[src/rtl/fifo_reader_pkg.sv]
// ============================================================================
// Module : fifo_reader_pkg
// Brief  : Shared types and default widths for the FIFO burst reader.
//          state_t    - burst controller states
//          DATA_WIDTH - default FIFO / stream data width
//          LEN_WIDTH  - default burst length / counter width
// Rev    : 1.0  initial release
// ============================================================================
`default_nettype none

package fifo_reader_pkg;

  localparam int DATA_WIDTH = 32;
  localparam int LEN_WIDTH  = 8;

  typedef enum logic [1:0] {
    IDLE  = 2'd0,
    READ  = 2'd1,
    DRAIN = 2'd2,
    DONE  = 2'd3
  } state_t;

endpackage

`default_nettype wire

[src/rtl/stream_out_stage.sv]
// ============================================================================
// Module : stream_out_stage
// Brief  : Single-entry registered valid/ready slice carrying data + last.
// Ports  : clk, rst         - clock, synchronous active-low reset
//          load             - capture load_data/load_last this edge
//          load_data        - word to capture
//          load_last        - last marker to capture
//          ready            - downstream accept
//          valid/data/last  - registered stream outputs
//          can_accept       - slot is free now or frees on this edge
// Rev    : 1.0  initial release
// ============================================================================
`default_nettype none

module stream_out_stage #(
  parameter int DataWidth = 32
) (
  input  logic                 clk,
  input  logic                 rst,
  input  logic                 load,
  input  logic [DataWidth-1:0] load_data,
  input  logic                 load_last,
  input  logic                 ready,
  output logic                 valid,
  output logic [DataWidth-1:0] data,
  output logic                 last,
  output logic                 can_accept
);

  // A full slot whose word is being taken this cycle can be refilled on the
  // same edge, which is what sustains one word per cycle.
  assign can_accept = !valid || ready;

  always_ff @(posedge clk) begin
    if (!rst) begin
      valid <= 1'b0;
      data  <= '0;
      last  <= 1'b0;
    end else if (load) begin
      valid <= 1'b1;
      data  <= load_data;
      last  <= load_last;
    end else if (valid && ready) begin
      // Data is left in place; only the qualifiers drop.
      valid <= 1'b0;
      last  <= 1'b0;
    end
  end

endmodule

`default_nettype wire

[src/rtl/fifo_burst_reader.sv]
// ============================================================================
// Module : fifo_burst_reader
// Brief  : Pops exactly burstLen words from a fall-through FIFO on start and
//          forwards them on a registered valid/ready stream with a last
//          marker; a one-cycle done pulse closes each burst.
// Ports  : clk, rst                   - clock, synchronous active-low reset
//          start, burstLen            - burst request (sampled in IDLE only)
//          busy, done                 - status (registered)
//          fifoReadEn                 - FIFO pop strobe (combinational)
//          fifoReadData, fifoEmpty    - FIFO head word and empty flag
//          outValid, outData, outLast - registered stream outputs
//          outReady                   - downstream accept
// Rev    : 1.0  initial release
// ============================================================================
`default_nettype none

module fifo_burst_reader
  import fifo_reader_pkg::*;
#(
  parameter int DataWidth = DATA_WIDTH,
  parameter int LenWidth  = LEN_WIDTH
) (
  input  logic                 clk,
  input  logic                 rst,
  input  logic                 start,
  input  logic [LenWidth-1:0]  burstLen,
  output logic                 busy,
  output logic                 done,
  output logic                 fifoReadEn,
  input  logic [DataWidth-1:0] fifoReadData,
  input  logic                 fifoEmpty,
  output logic                 outValid,
  output logic [DataWidth-1:0] outData,
  output logic                 outLast,
  input  logic                 outReady
);

  state_t              state;
  logic [LenWidth-1:0] remaining;
  logic                can_accept;
  logic                pop;
  logic                last_pop;

  // Gating with rst keeps the strobe low during reset even before the state
  // register has been cleared.
  assign pop        = rst && (state == READ) && (remaining != '0) &&
                      !fifoEmpty && can_accept;
  assign fifoReadEn = pop;
  assign last_pop   = (remaining == LenWidth'(1));

  stream_out_stage #(
    .DataWidth (DataWidth)
  ) u_out (
    .clk        (clk),
    .rst        (rst),
    .load       (pop),
    .load_data  (fifoReadData),
    .load_last  (last_pop),
    .ready      (outReady),
    .valid      (outValid),
    .data       (outData),
    .last       (outLast),
    .can_accept (can_accept)
  );

  // busy and done are registered alongside the state so they are exact
  // decodes of the state the FSM is in during each cycle.
  always_ff @(posedge clk) begin
    if (!rst) begin
      state     <= IDLE;
      remaining <= '0;
      busy      <= 1'b0;
      done      <= 1'b0;
    end else begin
      done <= 1'b0;
      case (state)
        IDLE: begin
          if (start) begin
            busy <= 1'b1;
            if (burstLen != '0) begin
              remaining <= burstLen;
              state     <= READ;
            end else begin
              state <= DONE;
              done  <= 1'b1;
            end
          end
        end
        READ: begin
          if (pop) begin
            remaining <= remaining - LenWidth'(1);
            if (last_pop) begin
              state <= DRAIN;
            end
          end
        end
        DRAIN: begin
          // can_accept covers both "last word leaves on this edge" and
          // "slot already empty".
          if (can_accept) begin
            state <= DONE;
            done  <= 1'b1;
          end
        end
        DONE: begin
          state <= IDLE;
          busy  <= 1'b0;
        end
        default: begin
          state <= IDLE;
          busy  <= 1'b0;
        end
      endcase
    end
  end

endmodule

`default_nettype wire

[config.mk]
export PLATFORM = ihp-sg13g2
export DESIGN_NAME = fifo_burst_reader
export DESIGN_NICKNAME = d
export VERILOG_FILES = /design/src/rtl/fifo_reader_pkg.sv /design/src/rtl/stream_out_stage.sv /design/src/rtl/fifo_burst_reader.sv
export SDC_FILE = /design/constraint.sdc
export NUM_CORES = 1
export LEC_CHECK = 0
export ABC_AREA = 1
export BUFFER_PORTS_ARGS = -buffer_cell sg13g2_buf_4
export CAP_MARGIN = 20
export CORE_MARGIN = 20
export CORE_UTILIZATION = 40
export DETAILED_ROUTE_END_ITERATION = 6
export PLACE_DENSITY = 0.66
export REMOVE_ABC_BUFFERS = 1
export SLEW_MARGIN = 10
export SYNTH_ARGS = -nofsm -noshare
export SYNTH_HDL_FRONTEND = slang
export SYNTH_SLANG_ARGS = --single-unit
[constraint.sdc]
create_clock -name clk -period 1.4 [get_ports clk]
set_clock_uncertainty 0.1 [all_clocks]
set_input_delay 0.14 -clock clk [delete_from_list [all_inputs] [get_ports clk]]
set_output_delay 0.14 -clock clk [all_outputs]
set_load 0.02 [all_outputs]
==> results of run 1 <==
## power breakdown
part	total [uW]	switching (uW)	internal (uW)
Combinational	814	449	366
Clock	525	284	241
Sequential	2070	74.2	2000
Total	3410	807	2610
## metal layers
layer / GRT usage (%) / up-vias
Metal1: - / 1227
Metal2: 15.3 / 873
Metal3: 10.5 / 19
Metal4: 0 / 0
Metal5: 0 / -
## timing repair
item / in CTS / in global routing
pin swaps: 1 / 4
gates resized for setup: 6 / 8
endpoints found under the setup margin: 33 / 20
cloned: 0 / 0
hold endpoints to repair: 1 / 2
hold buffers: 2 / 2
setup buffers: 1 / 5
## final timing paths
kind / from / to / slack (ns)
worst min register to register: u_out.data[3]$_SDFFE_PN0P_ / u_out.data[3]$_SDFFE_PN0P_ / 0.19
worst min-delay path: start / done$_SDFF_PN0_ / 0.01
worst max-delay path: remaining[5]$_SDFFE_PN0P_ / fifoReadEn / 0.08
worst max register to register: remaining[5]$_SDFFE_PN0P_ / u_out.data[16]$_SDFFE_PN0P_ / 0.13
## cell usage after synthesis
master,instances,share of area (%)
nor3_2,1,0.39
tiehi,1,0.18
o21ai_1,37,8.1
inv_2,2,0.35
nand2_2,4,1.1
nor3_1,1,0.22
inv_4,1,0.26
a21oi_1,42,9.2
xnor2_1,1,0.35
nor2_2,1,0.26
dfrbpq_1,46,54
nand2_1,29,5.1
buf_1,8,1.4
nor2b_1,4,0.88
inv_1,49,6.5
nand3_1,13,2.9
nand4_1,1,0.26
buf_2,4,0.88
nor2_1,32,5.6
nand2b_1,4,0.88
a22oi_1,3,0.79
## registers in the layout, indices dropped and copies added, names as in the netlist
| name | cells |
|---|---|
| busy | 1 |
| u_out.valid | 1 |
| remaining | 8 |
| state | 2 |
| done | 1 |
| u_out.data | 32 |
| u_out.last | 1 |
## kinds of logic (layout without fill, tap and decap cells)
family                    count (synthesis)  count (layout)  synth area share (%)
DFF                                      46              46                  54.5
xor gates and xnor gates                  1               1                 0.351
and+or+nand+nor                          90              90                  17.5
AOI/OAI and AO/OA                        82              82                  18.1
buffers and inverters                    64             183                  9.35
other                                     1              46                 0.176
## worst max-delay path: stages (launching register included)
cell      delay (ns)
dfrbpq_2        0.20
nor2_2          0.07
nand2_2         0.08
nor2_2          0.08
nand2_2         0.06
nand2_2         0.05
buf_8           0.08
buf_1           0.07
inv_1           0.04
buf_4           0.08
## area by class of cell
| type | instances | area [um^2] |
|---|---|---|
| fillers | 566 | 3880 |
| flip-flops and latches | 46 | 2260 |
| repair buffers | 120 | 1540 |
| multi-input cells | 173 | 1510 |
| tie cells | 46 | 334 |
| inverters | 52 | 292 |
| clock buffers | 9 | 131 |
| clock inverters | 2 | 10.9 |
## metrics by stage
step / setup WS (ns) / hold WS [ns]
6_report: 0.0835 / 0.0141
5_1_grt: -0.0192 / 0.000635
4_1_cts: 0.00840 / 0.000643
3_5_place_dp: -0.296 / 0.183
3_3_place_gp: 0.131 / 0.178
2_1_floorplan: -0.371 / 0.126
==> results by group, run 1 <==
Run status
  • Status: completed

STA
  • Min Clock Period, post-route: 1.32 ns
  • Final Hold Viols: 0
  • Crit share post-route: 94.0%
  • Fin Setup TNS: 0 ns
  • Max transition margin: 93.4%
  • Max-fanout violation count: 0
  • Max Freq: 760 MHz
  • Final setup viols: 0
  • Actual slew at the worst max-slew pin: 0.165 ns
  • Max-slew violations: 0

Place
  • DP Wirelength: 7260 um
  • Area after DPL: 5800 um^2
  • Port buffer count: 81
  • Final GP Congestion: 0.553
  • Placed insts: 428

Clocking
  • Clock latency at the later pin of the worst-skew pair: 0.23 ns
  • Clk sinks: 46
  • CTS clock-pin slew for the worst setup and hold paths: 0.05 ns
  • Clock buffer depth: 2
  • Root buffer cell: buf_4
  • TritonCTS clock tree: built
  • CTS Buf Count: 9
  • H-Tree Depth: 3

Cells and area
  • Post-Layout Cell Count: 448
  • Final instance area: 6080 um^2
  • Post-layout nets: 493
  • Ratio of cells with drive above 1 in the final layout: 26.1%
  • Area growth syn-to-layout: 47.0%
  • Ant. Diodes: 0
  • Most common cell after layout, fill and taps aside: buf_4
  • Commonest cells after routing, fill and taps aside: buf_4 (90), inv_1 (51), tiehi (46)
  • Layout Utilization: 61.0%

Flow run
  • Max Cap Violations: 0

Global routing
  • Vias in the first global route: 2234
  • Total track usage: 6.31%
  • Largest net degree at the start of global routing: 9
  • Global-route wire length before repair: 13800 um
  • Gr ovfl total: 0
  • Initial antenna violation count: 0

Hold path
  • Hold path depth: 3
  • Worst Hold Class: in -> reg

Yosys
  • Synthesized cell area: 4140 um^2
  • Post-Syn Instances: 284
  • Sequential share of the synthesized area: 54.5%
  • Synth cell types: 21
  • Syn_area_per_cell: 14.6 um^2
  • Ys Warns: 1
  • Yosys reg bits: 46

Die
  • Total Die Area: 20100 um^2
  • Core Box Area: 9950 um^2
  • Initial Util: 41.5%
  • Num rows: 26
  • I/O pins: 82
  • Die width: 142 um
  • Die height: 142 um
  • TAP cells: 0

Routing
  • Via density: 4.73
  • WL final: 9010 um
  • DRC Markers: 0
  • DR vias: 2119
  • WL Metal4: 58 um
  • Starting DRT DRC Count: 90
  • Metal3 wire len: 4120 um
  • Iteration count of the initial detailed-routing pass: 4
  • Wire per inst: 20.1 um
  • Metal2 wire length: 4830 um
  • Highest metal used: Metal4
  • Antenna-violating nets left: 0

Worst setup path
  • WS Path Type: reg -> out
  • Worst Reg-to-Reg Cells: 10
  • Startpoint types: flop
  • CP Data Required Time: 1.16 ns
  • CP Data Arrival Time: 1.08 ns
  • Critical path capture point type: output port
  • Worst-path maximum fanout: 8

Power and ir drop
  • Power Density: 562 nW/um^2
  • LEAKAGE: 0.276 uW
  • Power after layout: 3410 uW
  • Max IR drop VDD: 0.00731 V
(Power assumes the default switching activity.)
==> run 2: changes to the inputs <==
--- a/config.mk
+++ b/config.mk
@@ -9,5 +9,5 @@
 export BUFFER_PORTS_ARGS = -buffer_cell sg13g2_buf_4
 export CAP_MARGIN = 20
-export CORE_MARGIN = 20
+export CORE_ASPECT_RATIO = 0.9
 export CORE_UTILIZATION = 40
 export DETAILED_ROUTE_END_ITERATION = 6
==> constraint.sdc (replaced) <==
create_clock -name clk -period 1.4 [get_ports clk]
set_clock_uncertainty 0.1 [all_clocks]
set_input_delay 0.21 -clock clk [delete_from_list [all_inputs] [get_ports clk]]
set_output_delay 0.21 -clock clk [all_outputs]
set_load 0.02 [all_outputs]
==> run 2 against run 1 <==
  * Largest cell class unchanged
  * Final area decreased by 2.2%
  * Total power fell by 0.75%
  * Critical path depth increased by 2
  * Routed wire length is 3.9% lower
  * Clock-buffer cell count is the same
  * Clock power rose by 2%
  * Register-to-register slack about the same
  * Sequential power about the same
  * Fmax increased by 3.1%
  * Hold slack better by 0.040 ns
==> results by group, run 2 (synthesis results as in run 1) <==
Run status
  • Status: completed

Routing
  • DR vias: 2124 (+0.24%)
  • Iteration count of the initial detailed-routing pass: 4 (unchanged)
  • DRC Markers: 0 (unchanged)
  • Antenna-violating nets left: 0 (unchanged)
  • WL final: 8650 um (-3.9%)
  • Starting DRT DRC Count: 103 (+14%)
  • Wire per inst: 19.9 um (-1.1%)
  • Via density: 4.88 (+3.2%)

Flow run
  • Max Cap Violations: 0 (unchanged)

Power and ir drop
  • Register share of total power: 61.0% (+0.3 points)
  • LEAKAGE: 0.286 uW (+3.4%)
  • Max IR drop VDD: 0.00650 V (-11%)
  • Internal power: 2580 uW (-0.95%)
  • Power Density: 570 nW/um^2 (+1.5%)
  • Combinational Power Share: 23.2% (-0.7 points)
  • Switching share of total power: 23.8% (+0.15 points)
  • Power share of the clock group: 15.7% (+0.3 points)
  • Sw power: 806 uW (-0.10%)

Cells and area
  • Ant. Diodes: 0 (unchanged)
  • Commonest cells after routing, fill and taps aside: buf_4 (90), inv_1 (51), tiehi (46)
  • Register with the most flip-flops: u_out.data
  • Ratio of cells with drive above 1 in the final layout: 26.2% (+0.091 points)
  • Max reg flops: 32 (unchanged)
  • Post-layout nets: 480 (-2.6%)
  • Post-Layout Cell Count: 435 (-2.9%)
  • Area growth syn-to-layout: 43.7%
  • Top flop regs: u_out.data: 32 flops, remaining: 8 flops, state: 2 flops
  • Most common cell after layout, fill and taps aside: buf_4

Die
  • TAP cells: 0 (unchanged)
  • I/O pins: 82 (unchanged)
  • Num rows: 25 (-3.8%)
  • Die width: 142 um (+0.35%)
  • Total Die Area: 18700 um^2 (-6.9%)
  • Initial Util: 41.1% (-0.48 points)
  • Die height: 131 um (-7.2%)
  • Core Box Area: 10100 um^2 (+1.2%)

STA
  • Final setup viols: 0 (unchanged)
  • Actual slew at the worst max-slew pin: 0.212 ns (+0.0463 ns)
  • Max transition margin: 91.6% (-1.8 points)
  • Crit share post-route: 91.2% (-2.8 points)
  • Fin Setup TNS: 0 ns (unchanged)
  • Max Freq: 783 MHz (+3.1%)
  • Max-slew violations: 0 (unchanged)
  • Final Hold Viols: 0 (unchanged)
  • Max-fanout violation count: 0 (unchanged)
  • Min Clock Period, post-route: 1.28 ns (-0.0397 ns)
  • Unrepaired setup endpoints after global routing: no

Clocking
  • CTS Buf Count: 9 (unchanged)
  • TritonCTS clock tree: built
  • Root buffer cell: buf_4
  • H-Tree Depth: 3 (unchanged)
  • Clock buffer depth: 2 (unchanged)
  • CTS clock-pin slew for the worst setup and hold paths: 0.05 ns (about the same)
  • Clk sinks: 46 (unchanged)
  • CTS Hold Bufs: 0 (-2)
  • Clock latency at the later pin of the worst-skew pair: 0.23 ns (about the same)

Place
  • Port buffer count: 81 (unchanged)
  • Placed insts: 422 (-1.4%)
  • DP Wirelength: 7060 um (-2.7%)
  • Final GP Congestion: 0.514 (-7.1%)

Worst setup path
  • CP Data Arrival Time: 1.28 ns (+0.20 ns)
  • Most common cell on crit path: nand2_2
  • Startpoint types: flop
  • WP buf/inv: 2 (-2)
  • CP delay by family, top: simple AND/OR/NAND/NOR gates
  • Worst-path maximum fanout: 6 (-2)
  • Slowest-stage cell, CP: dfrbpq_1
  • Slowest stage delay, CP: 0.22 ns (+0.02 ns)
  • Critical path, cell by cell: nor2_2 -> nand2_2 -> nor2_2 -> nand2_2 -> nand2_2 -> buf_8 -> nand2_2 -> buf_1 -> nand3_1 -> nand2_1 -> nor2_1
  • WS Path Type: reg -> reg
  • CP Data Required Time: 1.41 ns (+0.25 ns)
  • Critical path capture point type: flop

Global routing
  • Initial antenna violation count: 0 (unchanged)
  • Global-route wire length before repair: 13700 um (-0.52%)
  • Vias in the first global route: 2218 (-0.72%)
  • Gr ovfl total: 0 (unchanged)
  • Largest net degree at the start of global routing: 9 (unchanged)
  • Total track usage: 6.66% (+0.36 points)

Hold path
  • Worst Hold Class: in -> reg
==> run 2: cell count changes in the layout (fill, tap and decap cells not counted), moves of 3 or more <==
cell	change
dlygate4sd3_1	-4
buf_1	-8
dfrbpq_1	+3
dfrbpq_2	-3
==> run 2: metal layers <==
layer / vias to the layer above / wire length (um) / part of all wire, % / GRT usage [%]
Metal5: - / 0 / 0 / 0
Metal4: 0 / 59 / 0.68 / 0
Metal3: 14 / 3570 / 41 / 10.2
Metal2: 912 / 5020 / 58 / 17.2
Metal1: 1198 / - / - / -
==> run 2: layout make-up <==
type,count,area (um^2)
fillers,594,4130
tie cells,46,334
clock buffers,9,131
flip-flops and latches,46,2260
inverters,52,292
repair buffers,107,1400
clock inverters,2,10.9
multi-input cells,173,1520
==> run 2: repair_timing <==
| item | in CTS | in global routing |
|---|---|---|
| pin swaps | 0 | 1 |
| endpoints found under the hold margin | 0 | 0 |
| setup buffers | 2 | 0 |
| endpoints found under the setup margin | 1 | 43 |
| resized for setup | 1 | 9 |
==> run 2: tightest hold or removal path, delay by kind of cell <==
family	cells	cell delay (ns)
buffers and inverters	1	0.07
AOI/OAI and AO/OA	2	0.07
==> run 2: metrics by stage <==
step                cell area, um^2  utilization [%]  power, uW  hold slack (ns)  setup WS (ns)
detailed placement             5740             57.0       2840            0.181         0.0365
global placement               5740             57.0       2840            0.178          0.122
global route                   5940             59.0       3570           0.0349        0.00331
CTS                            5910             58.7       3380           0.0401         0.0285
floorplan                      4370                -       2500            0.195         -0.371
finish                         5940             59.0       3390           0.0538          0.123
==> run 2: worst paths after layout <==
path	cells past startpoint	endpoint	slack [ns]	start
hold / removal	3	u_out.data[26]$_SDFFE_PN0P_	0.05	rst
setup reg to reg	11	remaining[3]$_SDFFE_PN0P_	0.12	remaining[2]$_SDFFE_PN0P_
hold reg to reg	2	u_out.data[4]$_SDFFE_PN0P_	0.19	u_out.data[4]$_SDFFE_PN0P_
setup / recovery	11	remaining[3]$_SDFFE_PN0P_	0.12	remaining[2]$_SDFFE_PN0P_
==> run 2: power groups by stage <==
| stage | Clock [uW] | Combinational (uW) | Sequential [uW] |
|---|---|---|---|
| 6_report | 533 | 787 | 2070 |
| 5_1_grt | 604 | 884 | 2080 |
| 4_1_cts | 554 | 771 | 2060 |
| 3_5_place_dp | 0 | 759 | 2080 |
| 3_3_place_gp | 0 | 756 | 2080 |
| 2_1_floorplan | 0 | 379 | 2120 |
==> run 3: changes to the inputs <==
BUFFER_PORTS_ARGS = -buffer_cell sg13g2_buf_2   (was -buffer_cell sg13g2_buf_4)
==> run 3 against run 2 <==
  * Clock-buffer cell count is the same
  * Critical path depth shrank 2
  * First-iteration DRC count is 27% higher
  * Critical endpoint is now fifoReadEn
  * Largest cell class unchanged
==> results by group, run 3 (synthesis results as in run 1) <==
Routing
  • Wire per inst: 19.6 um (-1.3%)
  • WL final: 8810 um (+1.8%)
  • DRC Markers: 0 (unchanged)
  • DR vias: 2169 (+2.1%)
  • Metal2 wire length: 5140 um (+2.4%)
  • Via density: 4.83 (-1.1%)
  • Starting DRT DRC Count: 131 (+27%)
  • Iteration count of the initial detailed-routing pass: 4 (unchanged)
  • Antenna-violating nets left: 0 (unchanged)
  • WL Metal4: 101 um (+71%)
  • Metal3 wire len: 3570 um (about the same)

Power and ir drop
  • Power Density: 594 nW/um^2 (+4.3%)
  • Max IR drop VDD: 0.00523 V (-20%)
  • LEAKAGE: 0.296 uW (+3.4%)

Clocking
  • Root buffer cell: buf_4
  • Clock latency at the later pin of the worst-skew pair: 0.23 ns (about the same)
  • TritonCTS clock tree: built
  • CTS Hold Bufs: 0 (unchanged)
  • H-Tree Depth: 3 (unchanged)
  • CTS Buf Count: 9 (unchanged)
  • Clock buffer depth: 2 (unchanged)
  • CTS clock-pin slew for the worst setup and hold paths: 0.05 ns (about the same)
  • Clk sinks: 46 (unchanged)

Run status
  • Status: completed

STA
  • Max Freq: 753 MHz (-3.9%)
  • Max-fanout violation count: 0 (unchanged)
  • Final Hold Viols: 0 (unchanged)
  • Final setup viols: 0 (unchanged)
  • Crit share post-route: 94.9% (+3.7 points)
  • Actual slew at the worst max-slew pin: 0.186 ns (-0.0263 ns)
  • Max transition margin: 92.6% (+1.0 points)
  • Max-slew violations: 0 (unchanged)
  • Hold WS: 0.0740 ns (+0.0203 ns)
  • Min Clock Period, post-route: 1.33 ns (+0.0516 ns)
  • Unrepaired setup endpoints after global routing: yes

Global routing
  • Largest net degree at the start of global routing: 9 (unchanged)
  • Global route hottest layer: Metal2
  • Vias in the first global route: 2125 (-4.2%)
  • Total track usage: 6.46% (-0.21 points)
  • Metal2 GRT Util: 16.9% (-0.32 points)
  • Metal3 GRT Util: 9.70% (-0.48 points)
  • Initial antenna violation count: 0 (unchanged)
  • Gr ovfl total: 0 (unchanged)
  • Global-route wire length before repair: 13300 um (-3.0%)
  • GR Util Metal4: 0% (unchanged)

Worst setup path
  • RR Startpoint: state[0]$_SDFFE_PN0P_
  • Startpoint types: flop
  • Worst-path maximum fanout: 4 (-2)
  • Worst Reg-to-Reg Cells: 11 (unchanged)
  • CP Data Arrival Time: 1.02 ns (-0.26 ns)
  • Critical path capture point type: output port
  • WS Path Type: reg -> out
  • Reg2reg setup slack: 0.10 ns (-0.02 ns)
  • CP Data Required Time: 1.09 ns (-0.32 ns)
  • Reg2reg end: u_out.data[18]$_SDFFE_PN0P_

Cells and area
  • Max reg flops: 32 (unchanged)
  • Final instance area: 5700 um^2 (-4.2%)
  • Post-layout nets: 494 (+2.9%)
  • Commonest cells after routing, fill and taps aside: buf_2 (84), inv_1 (50), tiehi (46)
  • Ant. Diodes: 0 (unchanged)
  • Register with the most flip-flops: u_out.data
  • Fillers: 607 (+2.2%)
  • Ratio of cells with drive above 1 in the final layout: 26.9% (+0.74 points)
  • Post-Layout Cell Count: 449 (+3.2%)
  • Area growth syn-to-layout: 37.7%
  • Layout Utilization: 56.6% (-2.5 points)
  • Most common cell after layout, fill and taps aside: buf_2
  • Top flop regs: u_out.data: 32 flops, remaining: 8 flops, state: 2 flops

Hold path
  • Hold path depth: 3 (unchanged)
  • Worst Hold Class: in -> reg
  • WHS Endpoint: u_out.data[19]$_SDFFE_PN0P_
  • Worst Hold Launch: fifoReadData[19]

Die
  • I/O pins: 82 (unchanged)
  • Core Box Area: 10100 um^2 (unchanged)
  • Initial Util: 41.1% (unchanged)
  • TAP cells: 0 (unchanged)
  • Die width: 142 um (unchanged)
  • Die height: 131 um (unchanged)
  • Num rows: 25 (unchanged)
  • Total Die Area: 18700 um^2 (unchanged)

Place
  • Port buffer count: 81 (unchanged)
  • Final GP Congestion: 0.516 (+0.55%)
  • Area after DPL: 5350 um^2 (-6.7%)
  • DP Wirelength: 7020 um (-0.66%)
  • Placed insts: 425 (+0.71%)

Flow run
  • Max Cap Violations: 0 (unchanged)
run 3: cell count changes in the layout (fill, tap and decap cells not counted), sizes merged:
cell | previous run | this run
buf | 116 | 130
run 3: worst max-delay path by stage:
| stage | depth (start not counted) | startpoint | endpoint | slack (ns) |
|---|---|---|---|---|
| 6_report | 9 | state[0]$_SDFFE_PN0P_ | fifoReadEn | 0.07 |
| 3_3_place_gp | 10 | burstLen[1] | remaining[1]$_SDFFE_PN0P_ | 0.17 |
| 2_1_floorplan | 10 | state[0]$_SDFFE_PN0P_ | remaining[0]$_SDFFE_PN0P_ | -0.37 |
| 4_1_cts | 9 | state[0]$_SDFFE_PN0P_ | fifoReadEn | 0.02 |
| 3_5_place_dp | 10 | remaining[2]$_SDFFE_PN0P_ | u_out.data[15]$_SDFFE_PN0P_ | -0.12 |
| 5_1_grt | 9 | state[0]$_SDFFE_PN0P_ | fifoReadEn | -0.01 |
run 3: critical path, stage by stage, from the launching register on:
cell      delay [ns]
dfrbpq_2        0.21
inv_4           0.03
nor2_2          0.08
inv_4           0.04
nor3_2          0.10
nand2_2         0.08
buf_8           0.09
buf_16          0.07
inv_8           0.02
buf_8           0.06
run 3: routing by layer:
| metal | vias to the layer above | share of wire (%) |
|---|---|---|
| Metal2 | 926 | 58 |
| Metal5 | - | 0 |
| Metal3 | 21 | 41 |
| Metal4 | 0 | 1.1 |
| Metal1 | 1222 | - |
run 3: metrics by stage:
| stage | worst slack [ns] | total power [uW] | setup TNS (ns) |
|---|---|---|---|
| final | 0.0716 | 3390 | 0 |
| after global routing | -0.0129 | 3570 | -0.0129 |
| after CTS | 0.0243 | 3370 | 0 |
| after detailed placement | -0.122 | 2780 | -1.87 |
| after global placement | 0.171 | 2770 | 0 |
| after floorplan | -0.371 | 2500 | -9.41 |
run 3: power by group:
part	internal (uW)	switching, uW
clock	241	289
sequential	2000	64.4
combinational	325	466
total	2570	819
run 3: repair_timing:
| action | CTS | global route |
|---|---|---|
| pin swaps | 5 | 3 |
| hold endpoints to repair | 0 | 0 |
| setup endpoints to repair | 21 | 4 |
| resized for setup | 16 | 6 |
| setup buffers | 6 | 7 |
run 3: cell type report:
| cell class | instances | area [um^2] | area share [%] |
|---|---|---|---|
| flip-flops and latches | 46 | 2260 | 39.8 |
| multi-input cells | 173 | 1510 | 26.6 |
| repair buffers | 121 | 1130 | 19.9 |
| tie cells | 46 | 334 | 5.86 |
| inverters | 52 | 308 | 5.42 |
| clock buffers | 9 | 131 | 2.29 |
| clock inverters | 2 | 10.9 | 0.191 |
